==> config.mk <==
export PLATFORM = ihp-sg13g2
export DESIGN_NAME = synch_updown_counter
export DESIGN_NICKNAME = d
export VERILOG_FILES = /design/src/rtl/synch_updown_counter.sv
export SDC_FILE = /design/constraint.sdc
export NUM_CORES = 1
export LEC_CHECK = 0
export ABC_AREA = 1
export BUFFER_PORTS_ARGS = -buffer_cell sg13g2_buf_2
export CORE_AREA = 18 18 81 84
export CTS_CLUSTER_DIAMETER = 200
export DETAILED_ROUTE_END_ITERATION = 8
export DIE_AREA = 0 0 99 102
export GPL_TIMING_DRIVEN = 1
export SLEW_MARGIN = 20
export SYNTH_ARGS = -nofsm -noshare
export SYNTH_HDL_FRONTEND = slang
export SYNTH_SLANG_ARGS = --single-unit
==> constraint.sdc <==
create_clock -name clk -period 1.06 [get_ports clk]
set_clock_uncertainty 0.05 [all_clocks]
set_input_delay 0.159 -clock clk [delete_from_list [all_inputs] [get_ports clk]]
set_output_delay 0.159 -clock clk [all_outputs]
set_load 0.02 [all_outputs]
==> src/rtl/synch_updown_counter.sv <==
// synch_updown_counter: parametrised synchronous up/down counter with a
// programmable modulus, parallel load, wrap or saturate end-of-range handling,
// a combinational terminal-count flag, a registered wrap pulse and a registered
// Gray-coded copy of the count.
module synch_updown_counter #(
    parameter int unsigned SIZE     = 4,
    parameter int unsigned MOD      = 16,
    parameter int unsigned SATURATE = 0
) (
    input  logic            clk,
    input  logic            rst,
    input  logic            en,
    input  logic            up,
    input  logic            load,
    input  logic [SIZE-1:0] D,
    output logic [SIZE-1:0] Q,
    output logic [SIZE-1:0] Q_gray,
    output logic            tc,
    output logic            wrap
);

    localparam int unsigned EXT_W = SIZE + 1;
    localparam logic [SIZE-1:0]  LAST    = SIZE'(MOD - 1);
    localparam logic [EXT_W-1:0] MOD_EXT = EXT_W'(MOD);
    localparam bit               SAT     = (SATURATE != 0);

    logic [SIZE-1:0] q_next;
    logic [SIZE-1:0] gray_next;
    logic            wrap_next;
    logic [SIZE-1:0] d_clamped;
    logic            at_last;
    logic            at_first;

    assign at_last  = (Q == LAST);
    assign at_first = (Q == '0);

    // Out-of-range load values are clamped to the top of the count range.
    always_comb begin
        d_clamped = LAST;
        if ({1'b0, D} < MOD_EXT) begin
            d_clamped = D;
        end
    end

    // Terminal count: enabled and sitting at the end of range for this direction.
    always_comb begin
        tc = 1'b0;
        if (en) begin
            tc = up ? at_last : at_first;
        end
    end

    // Next-state selection: load beats count, count beats hold.
    always_comb begin
        q_next    = Q;
        wrap_next = 1'b0;
        if (load) begin
            q_next = d_clamped;
        end else if (en) begin
            if (up) begin
                if (!at_last) begin
                    q_next = Q + SIZE'(1);
                end else if (!SAT) begin
                    q_next    = '0;
                    wrap_next = 1'b1;
                end
            end else begin
                if (!at_first) begin
                    q_next = Q - SIZE'(1);
                end else if (!SAT) begin
                    q_next    = LAST;
                    wrap_next = 1'b1;
                end
            end
        end
    end

    // Gray copy is derived from the next count so it lands on the same edge.
    always_comb begin
        gray_next = q_next ^ (q_next >> 1);
    end

    // Count, Gray copy and wrap pulse registers with synchronous reset.
    always_ff @(posedge clk) begin
        if (rst) begin
            Q      <= '0;
            Q_gray <= '0;
            wrap   <= 1'b0;
        end else begin
            Q      <= q_next;
            Q_gray <= gray_next;
            wrap   <= wrap_next;
        end
    end

endmodule

* Word level (Yosys, flattened, before mapping)
Cells that the tools add are included.
Word-level totals: output and inout bits 10, input port bits 9, word-level logic and storage cells 20, flip-flop bits (word level) 9
Cells by class: equality and inequality tests 1, mux-type cells 10, bitwise logic cells 2, add/sub/neg operators 2, reductions and logical operators 2
Operators by type and width (number):
- $mux W4 | 5
- $mux W1 | 5
- $add A4 B1 Y4 const B | 1
- $eq A4 B4 Y1 const B | 1
- $logic_not A4 Y1 | 1
- $sub A4 B1 Y4 const B | 1
- $xor A4 B3 Y4 | 1
- $reduce_or A3 Y1 | 1
- $not A1 Y1 | 1

* Logic depth before layout (Yosys ltp)
Gate-level depths: netlist (run 1).
word-level depth 6, mapped depth 10, depth with buffers taken out 10

* Worst setup path before layout (run 1)
OpenSTA, ideal clock, no wires.
path type reg2reg, from reg Q[0], to reg Q_gray[2], clock period less this slack 0.971 ns, required time 0.889 ns, data arrival time 0.800 ns, setup time 0.121 ns, setup slack 0.089 ns, buffers on the path 0, cell stages (with the launch flop) 9, cell sequence dfrbpq_1 nand2_2 nor2b_1 nand2_1 nand2_1 nand3_1 nand3_1 nand3_1 a21oi_2
On the way: cells in the longest elaborated chain, start to end 6, elaborated cells between the ends (all ways) 10, those cells by class add/sub (2); eq/ne (1); mux (5); bitwise (1); reduce/logical (1)
RTL lines:
- start, declared | RTL line 16 | output logic [SIZE-1:0] Q,
- start signal, assigned | RTL line 90 | Q <= q_next;
- $sub A4 B1 Y4, or another cell as far along | RTL line 69 | q_next = Q - SIZE'(1);
- $mux W4 (on tied branches) | RTL line 68, 61
- $mux W4 * | RTL line 60 | if (up) begin
- $mux W4 * | RTL line 59 | end else if (en) begin
- $mux W4 * | RTL line 57 | if (load) begin
- $xor A4 B3 Y4 * | RTL line 80 | gray_next = q_next ^ (q_next >> 1);
- end signal, assigned | RTL line 91 | Q_gray <= gray_next;
- end, declared | RTL line 17 | output logic [SIZE-1:0] Q_gray,
Mark *: on every way between the ends. The rest lies on a longest branch, timed or not. A chain may end at the register's enable or synchronous reset.

* Worst setup path in the final report (run 1)
from reg Q[0], to out tc
On the way: cells in the longest elaborated chain, start to end 3, elaborated cells between the ends (all ways) 4, those cells by class eq/ne (1); mux (2); reduce/logical (1)
RTL lines:
- $eq A4 B4 Y1 or $logic_not A4 Y1 (tied branches) | RTL line 34, 35
- $mux W1 * | RTL line 49 | tc = up ? at_last : at_first;
- $mux W1 * | RTL line 48 | if (en) begin
- end, declared | RTL line 18 | output logic tc,
Marks and branches as above.

==> key figures, run 1 <==
Detailed routing
  • Via density: 4.66
  • Routed WL per cell: 18.5 µm
  • Initial DRT Pass Iterations: 4
  • Initial DRC Count: 30
  • Metal2 WL: 1150 µm
  • DR WL Metal4: 32 µm
  • Metal3 wire len: 552 µm
  • Total wire length: 1740 µm
  • Drc violations: 0
  • Routed Antenna Nets: 0
  • Vias: 438

STA
  • RSZ-0062 raised after global routing: yes
  • Setup ws final: -23.0 ps
  • Tightest Pin Transition: 118 ps
  • Slew Viols, Final: 0
  • Final min period: 1080 ps
  • Fmax: 0.923 GHz
  • Period utilisation layout: 1.02
  • Setup Viol. Count Final: 2
  • Hold Slack: 102 ps
  • Max-fanout violation count: 0
  • Fin. Hold Viols: 0
  • Max_slew headroom: 0.953

Logic synthesis
  • Mapped Area: 867 µm²
  • Ys Warns: 1
  • Simple-gate share of the synthesized area: 0.387
  • Most frequent cell after synthesis: nand2_1
  • Compound-gate portion of the synthesized area: 0.0167
  • Xor/xnor share of the synthesized area: 0.0502
  • Top cells by area, synth: dfrbpq_1 45%, nand2_1 11%, nand3_1 8.4%
  • Sequential area share after synthesis: 0.452
  • Synth Flop Type: dfrbpq_1
  • Mux contribution to synthesized area: 0.0209
  • Synth area leader: dfrbpq_1
  • Synth cell types: 18
  • Yosys reg bits: 8
  • Syn Inst Count: 63
  • Avg Cell Area, Syn: 13.8 µm²
  • Combinational family with the most area after synthesis: simple AND/OR/NAND/NOR gates
  • Share of the synthesized area in the top cell type: 0.452
  • Synth cell count leaders: 13 x nand2_1, 9 x inv_1, 8 x dfrbpq_1, 8 x nand3_1, 5 x nor2_1

Cells and area
  • Cell area after layout: 1150 µm²
  • Antenna Cells: 0
  • Register area: 396 µm²
  • Final nets: 105
  • Fraction of final layout cells sized beyond drive strength 1: 0.362
  • # fillers: 284
  • Area of the multi-input gates: 430 µm²
  • Non-filler cells, final: 94
  • Area grow syn2layout: 32.8%

Floorplanning
  • Rows: 17
  • I/O pins: 19
  • Die Y: 102 µm
  • Initial Utilization: 0.216
  • N_taps: 0
  • Core box area: 4010 µm²
  • DIE WIDTH: 99 µm
  • DIE AREA: 10100 µm²

Worst setup path
  • Worst Setup Start Kind: flop
  • Reg2Reg Depth: 10
  • Crit. End Element: output pin
  • CP max FO: 4
  • Worst path max stage delay: 210 ps
  • Sequence of cells on the critical path: nor2_2, nand3_1, nand2_1, nand3_1, inv_1, buf_2
  • CP Launch Point: Q[0]
  • CP top delay family: simple AND/OR/NAND/NOR gates
  • CP Data Arrival Time: 870 ps
  • Reg2reg start: Q[0]
  • Worst endpoint required time: 850 ps
  • CP bufs+invs: 2
  • Crit-path most repeated cell: nand3_1
  • Setup CP Type: flop to output pin
  • Slowest cell on crit path: dfrbpq_2
  • Cell depth of the worst setup path: 6

Clock tree
  • Worst-Skew Late Latency: 150 ps
  • CTS tree: done
  • Worst-path clk slew: 50 ps
  • Hold buffers post-CTS: 0
  • CTS Buf Count: 3
  • Clk root buf: buf_2
  • Max clock buf depth: 2
  • H-tree depth: 1
  • Sinks on the clock net: 8

GRT
  • First-pass GRT wire length: 2720 µm
  • Vias in the first global route: 440
  • Gr ovfl total: 0
  • Largest net degree at the start of global routing: 8
  • Tot GR Track Use: 0.0257
  • Antenna violations before repair: 0

Hold path
  • Worst hold stages: 2
  • Min-delay src: rst
  • Hold Path Class: input pin to flop

Placed design
  • RePlAce Congestion: 0.479
  • Placed Cells: 87
  • Place WS: 21.6 ps
  • Dpl cell area: 1070 µm²
  • DP HPWL: 1420 µm
  • Count of input and output buffers: 18

Power
  • Worst VDD drop: 3.44 mV
  • Static Leak: 182 nW
  • PwrDens: 620 nW/µm²

Outcome
  • Outcome: finished, violations left
  • Failing checks: setup timing

Run
  • # Max-Cap Violations: 0
==> sequential cells by signal, summed over array words and instances, names as in the netlist <==
signal and count:
Q 4, Q_gray 3, wrap 1
==> metrics by stage <==
step / utilization / setup TNS, ps / total power [mW]
after floorplan: - / 0 / 0.539
after global placement: 0.268 / 0 / 0.588
after detailed placement: 0.268 / 0 / 0.590
after CTS: 0.279 / -26.1 / 0.715
after global routing: 0.287 / -349 / 0.752
final: 0.287 / -35.1 / 0.714
==> layout by cell type (no fill, tap or decap) <==
master and instances:
xor2_1 1, nor3_1 3, nor2_2 2, buf_2 21, nor2_1 5, and2_1 1
nand2_2 6, a21oi_2 1, nor3_2 1, dfrbpq_1 6, nand3_1 8, nand2b_1 1
inv_1 9, nor2b_1 2, dfrbpq_2 2, xnor2_1 2, mux2_1 1, nand2_1 9
buf_1 4, tiehi 8, nor2b_2 1
==> layer usage <==
metal,vias up,part of all wire,track usage
Metal2,175,0.66,0.0804
Metal3,8,0.32,0.0279
Metal4,0,0.018,0
Metal5,-,0,0
Metal1,255,-,-
==> cells by family after synthesis <==
group	count (synthesis)
buffers and inverters	10
flip-flops	8
multiplexers	1
XOR/XNOR	3
AO/OA/AOI/OAI	1
AND/OR/NAND/NOR	39
other	1
==> where the power goes <==
part | total, mW | internal (mW) | switching (mW)
clock | 0.119 | 0.0559 | 0.0628
sequential | 0.452 | 0.441 | 0.0108
combinational | 0.144 | 0.0627 | 0.0808
==> path summary, 6_finish.rpt <==
| check | end | slack [ps] |
|---|---|---|
| worst max-delay path | tc | -20 |
| worst min register to register | Q[1] | 430 |
| worst min-delay path | Q_gray[0] | 100 |
| worst max register to register | Q_gray[2] | -10 |
==> final cells by class <==
class	count	share of cell area
Multi-Input combinational cell	44	0.373
Timing Repair Buffer	22	0.167
Inverter	9	0.0425
Sequential cell	8	0.343
Clock buffer	3	0.0236
Tie cell	8	0.0504
==> timing repair <==
| action | 4_1_cts | 5_1_grt |
|---|---|---|
| setup buffers | 2 | 2 |
| endpoints found under the setup margin | 2 | 3 |
| gates cloned | 0 | 0 |
| resized for setup | 2 | 5 |
| pin swaps | 0 | 4 |
(Power assumes the default switching activity.)
==> inputs of run 2 (changes only) <==
Settings changed: CORE_AREA 18 18 81 84 to 24 24 87 90, DIE_AREA 0 0 99 102 to 0 0 111 114.
==> run 2 against run 1 <==
The run still ends with setup timing unresolved. Fmax decreased by 2.5%. Worst hold slack improved by 1.1 ps. Flip-flop and latch count unchanged. Wire length increased by 12%. Largest power group unchanged.
==> key figures, run 2 (synthesized netlist as in run 1, its figures left out) <==
Cells and area
  • Non-filler cells, final: 100
  • Most frequent cells in the layout: 20 x buf_2, 10 x nand2_1, 10 x buf_1
  • Layout Utilization: 0.319
  • Cell area after layout: 1210 µm²
  • # fillers: 273
  • Fraction of final layout cells sized beyond drive strength 1: 0.350
  • Area grow syn2layout: 40.0%
  • Antenna Cells: 0
  • Biggest regs: Q: 4 flops, Q_gray: 3 flops, wrap: 1 flops
  • Most flops, register: Q
  • Final nets: 111
  • Max FFs per register: 4
  • Most common cell after layout, fill and taps aside: buf_2

GRT
  • First-pass GRT wire length: 2930 µm
  • Tot GR Track Use: 0.0226
  • Gr ovfl total: 0
  • Vias in the first global route: 505
  • Antenna violations before repair: 0
  • Largest net degree at the start of global routing: 8

Power
  • Worst VDD drop: 2.36 mV
  • PwrDens: 600 nW/µm²
  • Static Leak: 164 nW

Placed design
  • Placed Cells: 88
  • Place WS: 42.3 ps
  • Dpl cell area: 1080 µm²
  • DP HPWL: 1580 µm
  • RePlAce Congestion: 0.513
  • Count of input and output buffers: 18

Worst setup path
  • Crit-path most repeated cell: nor2_2
  • Worst path max stage delay: 210 ps
  • Setup CP Type: flop to flop
  • Slowest cell on crit path: dfrbpq_2
  • Worst Setup Start Kind: flop
  • Worst endpoint required time: 1040 ps
  • Sequence of cells on the critical path: nand2_2, buf_1, buf_1, nor2b_1, nor2_2, nor2_2, nor3_2, nor2_2, xnor2_1, nor2_1
  • CP max FO: 3
  • CP Data Arrival Time: 1090 ps
  • Crit. End Element: flop

Outcome
  • Failing checks: setup timing
  • Outcome: finished, violations left

Detailed routing
  • Total wire length: 1950 µm
  • Initial DRC Count: 47
  • Initial DRT Pass Iterations: 3
  • Via density: 4.54
  • Routed WL per cell: 19.5 µm
  • Drc violations: 0
  • Vias: 454
  • Routed Antenna Nets: 0

Clock tree
  • CTS tree: done
  • H-tree depth: 1
  • Worst-path clk slew: 50 ps
  • Clk root buf: buf_2
  • Worst-Skew Late Latency: 150 ps
  • Max clock buf depth: 2
  • Sinks on the clock net: 8
  • CTS Buf Count: 3

STA
  • Tightest Pin Transition: 122 ps
  • Final min period: 1110 ps
  • Setup Viol. Count Final: 3
  • Fin. Hold Viols: 0
  • Setup ws final: -50.8 ps
  • Period utilisation layout: 1.05
  • Fmax: 0.900 GHz
  • Slew Viols, Final: 0
  • Max-fanout violation count: 0
  • Max_slew headroom: 0.951
  • RSZ-0062 raised after global routing: yes

Floorplanning
  • DIE AREA: 12700 µm²
  • N_taps: 0
  • Die Y: 114 µm
  • Initial Utilization: 0.228
  • Core box area: 3800 µm²
  • Rows: 16
  • DIE WIDTH: 111 µm
  • I/O pins: 19

Hold path
  • Hold Path Class: input pin to flop

Run
  • # Max-Cap Violations: 0
## run 2: changes by cell type in the layout (fill, tap and decap cells not counted), sizes merged
cell  previous run  this run
buf             25        31
## run 2: per-layer routing
layer	wire [µm]	global-route usage	vias to the layer above	share of wire
Metal1	-	-	267	-
Metal2	1090	0.0555	185	0.56
Metal3	822	0.0372	2	0.42
Metal4	31	0	0	0.016
Metal5	0	0	-	0
## run 2: final cells by class
| class | instances | area, µm² | share of cell area |
|---|---|---|---|
| multi-input cells | 44 | 434 | 0.357 |
| flip-flops and latches | 8 | 396 | 0.326 |
| repair buffers | 28 | 250 | 0.206 |
| tie cells | 8 | 58.1 | 0.0478 |
| inverters | 9 | 49.0 | 0.0404 |
| clock buffers | 3 | 27.2 | 0.0224 |
## run 2: path summary, 6_finish.rpt
check        start   endpoint  slack (ps)  cells after the start
max           Q[0]  Q_gray[1]         -50                     10
min            rst  Q_gray[0]         100                      2
max reg2reg   Q[0]  Q_gray[1]         -50                     10
min reg2reg   Q[3]       wrap         450                      4
## run 2: metrics by stage
stage,hold slack (ps),TNS [ps],power (mW)
3_3_place_gp,263,0,0.591
2_1_floorplan,165,0,0.539
3_5_place_dp,262,0,0.593
6_report,103,-130,0.729
5_1_grt,92.4,-532,0.769
4_1_cts,95.6,-19.5,0.731
## run 2: critical path: cells and delay by family, from the launching register on
| kind | cells | cell delay, ps |
|---|---|---|
| buffers and inverters | 2 | 130 |
| and+or+nand+nor | 7 | 510 |
| DFF | 1 | 210 |
| xor gates and xnor gates | 1 | 90 |
## run 2: where the power goes
part | switching, mW | internal (mW)
Combinational | 0.0867 | 0.0715
Clock | 0.0648 | 0.0560
Sequential | 0.00867 | 0.441
Total | 0.160 | 0.568
## run 2: what timing repair did
item	4_1_cts	5_1_grt
endpoints found under the setup margin	1	6
hold buffers	0	0
resized for setup	5	4
setup buffers	8	1
pin swaps	2	6
endpoints found under the hold margin	0	0
==> inputs of run 3 (changes only) <==
Settings changed: ABC_AREA 1 to default.
==> run 3 against run 2 <==
Cell area down 7.5%. Setup slack improved by 49 ps. Die area did not move. Worst hold slack better by 41 ps. The run still ends with setup timing unresolved. Utilization shrank 2.4 points. Global-route usage is 0.20 points lower. Power down 1.8%. Non-clock buffer count down 5. Register-to-register slack better by 70 ps. Sequential share of layout area grew 2.8 points.
==> key figures, run 3 <==
Cells and area
  • Most frequent cells in the layout: 20 x buf_2, 8 x tiehi, 7 x xnor2_1
  • Fraction of final layout cells sized beyond drive strength 1: 0.338
  • Biggest regs: Q: 4 flops, Q_gray: 3 flops, wrap: 1 flops
  • Layout Utilization: 0.295
  • Most common cell after layout, fill and taps aside: buf_2
  • Final nets: 91
  • Max FFs per register: 4
  • Area grow syn2layout: 37.6%
  • Most flops, register: Q
  • Antenna Cells: 0

Detailed routing
  • Vias: 410
  • Routed Antenna Nets: 0
  • Drc violations: 0
  • Total wire length: 1820 µm
  • Initial DRC Count: 54
  • Via density: 5.13
  • Initial DRT Pass Iterations: 4
  • Routed WL per cell: 22.8 µm

Logic synthesis
  • Syn Inst Count: 48
  • Mux contribution to synthesized area: 0.0667
  • Top cells by area, synth: dfrbpq_1 48%, xnor2_1 12%, mux2_1 6.7%
  • Synth Flop Type: dfrbpq_1
  • Ys Warns: 1
  • Avg Cell Area, Syn: 17.0 µm²
  • Yosys reg bits: 8
  • Share of the synthesized area in the top cell type: 0.480
  • Synth area leader: dfrbpq_1
  • Simple-gate share of the synthesized area: 0.218
  • Sequential area share after synthesis: 0.480
  • Compound-gate portion of the synthesized area: 0.0867
  • Combinational family with the most area after synthesis: simple AND/OR/NAND/NOR gates
  • Most frequent cell after synthesis: dfrbpq_1
  • Synth cell types: 19
  • Synth cell count leaders: 8 x dfrbpq_1, 7 x xnor2_1, 4 x nand2_1, 4 x nor2_1
  • Xor/xnor share of the synthesized area: 0.124
  • Mapped Area: 816 µm²

Worst setup path
  • CP Data Arrival Time: 850 ps
  • Crit. End Element: output pin
  • CP max FO: 6
  • Reg2reg start: Q[0]
  • Reg2reg setup slack: 20 ps
  • Worst Setup Start Kind: flop
  • Worst endpoint required time: 850 ps
  • Setup CP Type: flop to output pin
  • Reg2Reg Depth: 5
  • RR Endpoint: Q_gray[1]

Placed design
  • Place WS: 0.866 ps
  • RePlAce Congestion: 0.531
  • DP HPWL: 1490 µm
  • Count of input and output buffers: 18

GRT
  • First-pass GRT wire length: 2730 µm
  • Tot GR Track Use: 0.0206
  • Largest net degree at the start of global routing: 9
  • Vias in the first global route: 411
  • Antenna violations before repair: 0
  • Gr ovfl total: 0

Outcome
  • Outcome: finished, violations left
  • Failing checks: setup timing

Clock tree
  • Hold buffers post-CTS: 0
  • Sinks on the clock net: 8
  • Worst-path clk slew: 50 ps
  • CTS tree: done
  • Clk root buf: buf_2
  • Worst-Skew Late Latency: 150 ps
  • CTS Buf Count: 3
  • Max clock buf depth: 2
  • H-tree depth: 1

Power
  • Worst VDD drop: 1.46 mV
  • Tot Pwr: 715 µW
  • Static Leak: 171 nW
  • PwrDens: 637 nW/µm²

Floorplanning
  • DIE WIDTH: 111 µm
  • DIE AREA: 12700 µm²
  • Rows: 16
  • I/O pins: 19
  • Core box area: 3800 µm²
  • Initial Utilization: 0.215
  • N_taps: 0
  • Die Y: 114 µm

STA
  • Max-fanout violation count: 0
  • Period utilisation layout: 1.00
  • Final min period: 1060 ps
  • Setup Viol. Count Final: 1
  • Tightest Pin Transition: 148 ps
  • Setup ws final: -2.17 ps
  • RSZ-0062 raised after global routing: yes
  • Setup_tns: -2.17 ps
  • Hold Slack: 143 ps
  • Fmax: 0.941 GHz
  • Fin. Hold Viols: 0
  • Max_slew headroom: 0.941
  • Slew Viols, Final: 0

Hold path
  • Hold Path Class: input pin to flop
  • Worst hold stages: 2
  • Min-delay src: rst
  • WHS Endpoint: Q[2]

Run
  • # Max-Cap Violations: 0
## run 3: cell type report
class                      instances  area [µm²]
clock buffer                       3        27.2
fill                             260        2680
inverter                           1        5.44
multi-input combinational         37         421
sequential                         8         397
tie                                8        58.1
timing repair buffer              23         214
## run 3: metrics by stage
stage,cell area (µm²),cells
finish,1120,80
global route,1120,80
CTS,1100,79
detailed placement,1050,75
global placement,1050,75
floorplan,867,55
## run 3: critical path: stages (launching register included)
cell and delay, ps:
dfrbpq_2 220, nor4_2 160, mux2_1 130, and2_2 110, buf_8 80
## run 3: worst max path at each step
stage / endpoint / start / cells after the start / slack (ps)
global route: Q_gray[2] / Q[0] / 6 / -70
finish: tc / Q[0] / 4 / -2
CTS: tc / Q[2] / 4 / 0.3
floorplan: Q_gray[1] / Q[0] / 5 / 2
global placement: Q_gray[1] / up / 6 / 20
detailed placement: Q_gray[1] / up / 6 / 0.9
## run 3: cell families (layout without fill, tap and decap cells)
kind of cell / Yosys count / count (layout)
simple gates: 20 / 20
other cells: 1 / 8
flops: 8 / 8
compound gates: 7 / 7
mux: 3 / 3
buf+inv: 2 / 27
xor+xnor: 7 / 7
## run 3: routing by layer
metal   vias up  GRT usage  routed length [µm]
Metal5        -          0                   0
Metal4        0          0                  13
Metal3        6     0.0330                 848
Metal2      181     0.0521                 959
Metal1      223          -                   -
## run 3: where the power goes
group	total, mW	switching, mW	internal (mW)
Clock	0.119	0.0630	0.0559
Sequential	0.453	0.0116	0.441
Combinational	0.143	0.0721	0.0712
Total	0.715	0.147	0.568
## run 3: timing repair
| action | CTS | global route |
|---|---|---|
| gates resized for setup | 4 | 3 |
| pin swaps | 1 | 4 |
| setup buffers | 1 | 1 |
| endpoints found under the setup margin | 2 | 5 |
| endpoints found under the hold margin | 0 | 0 |
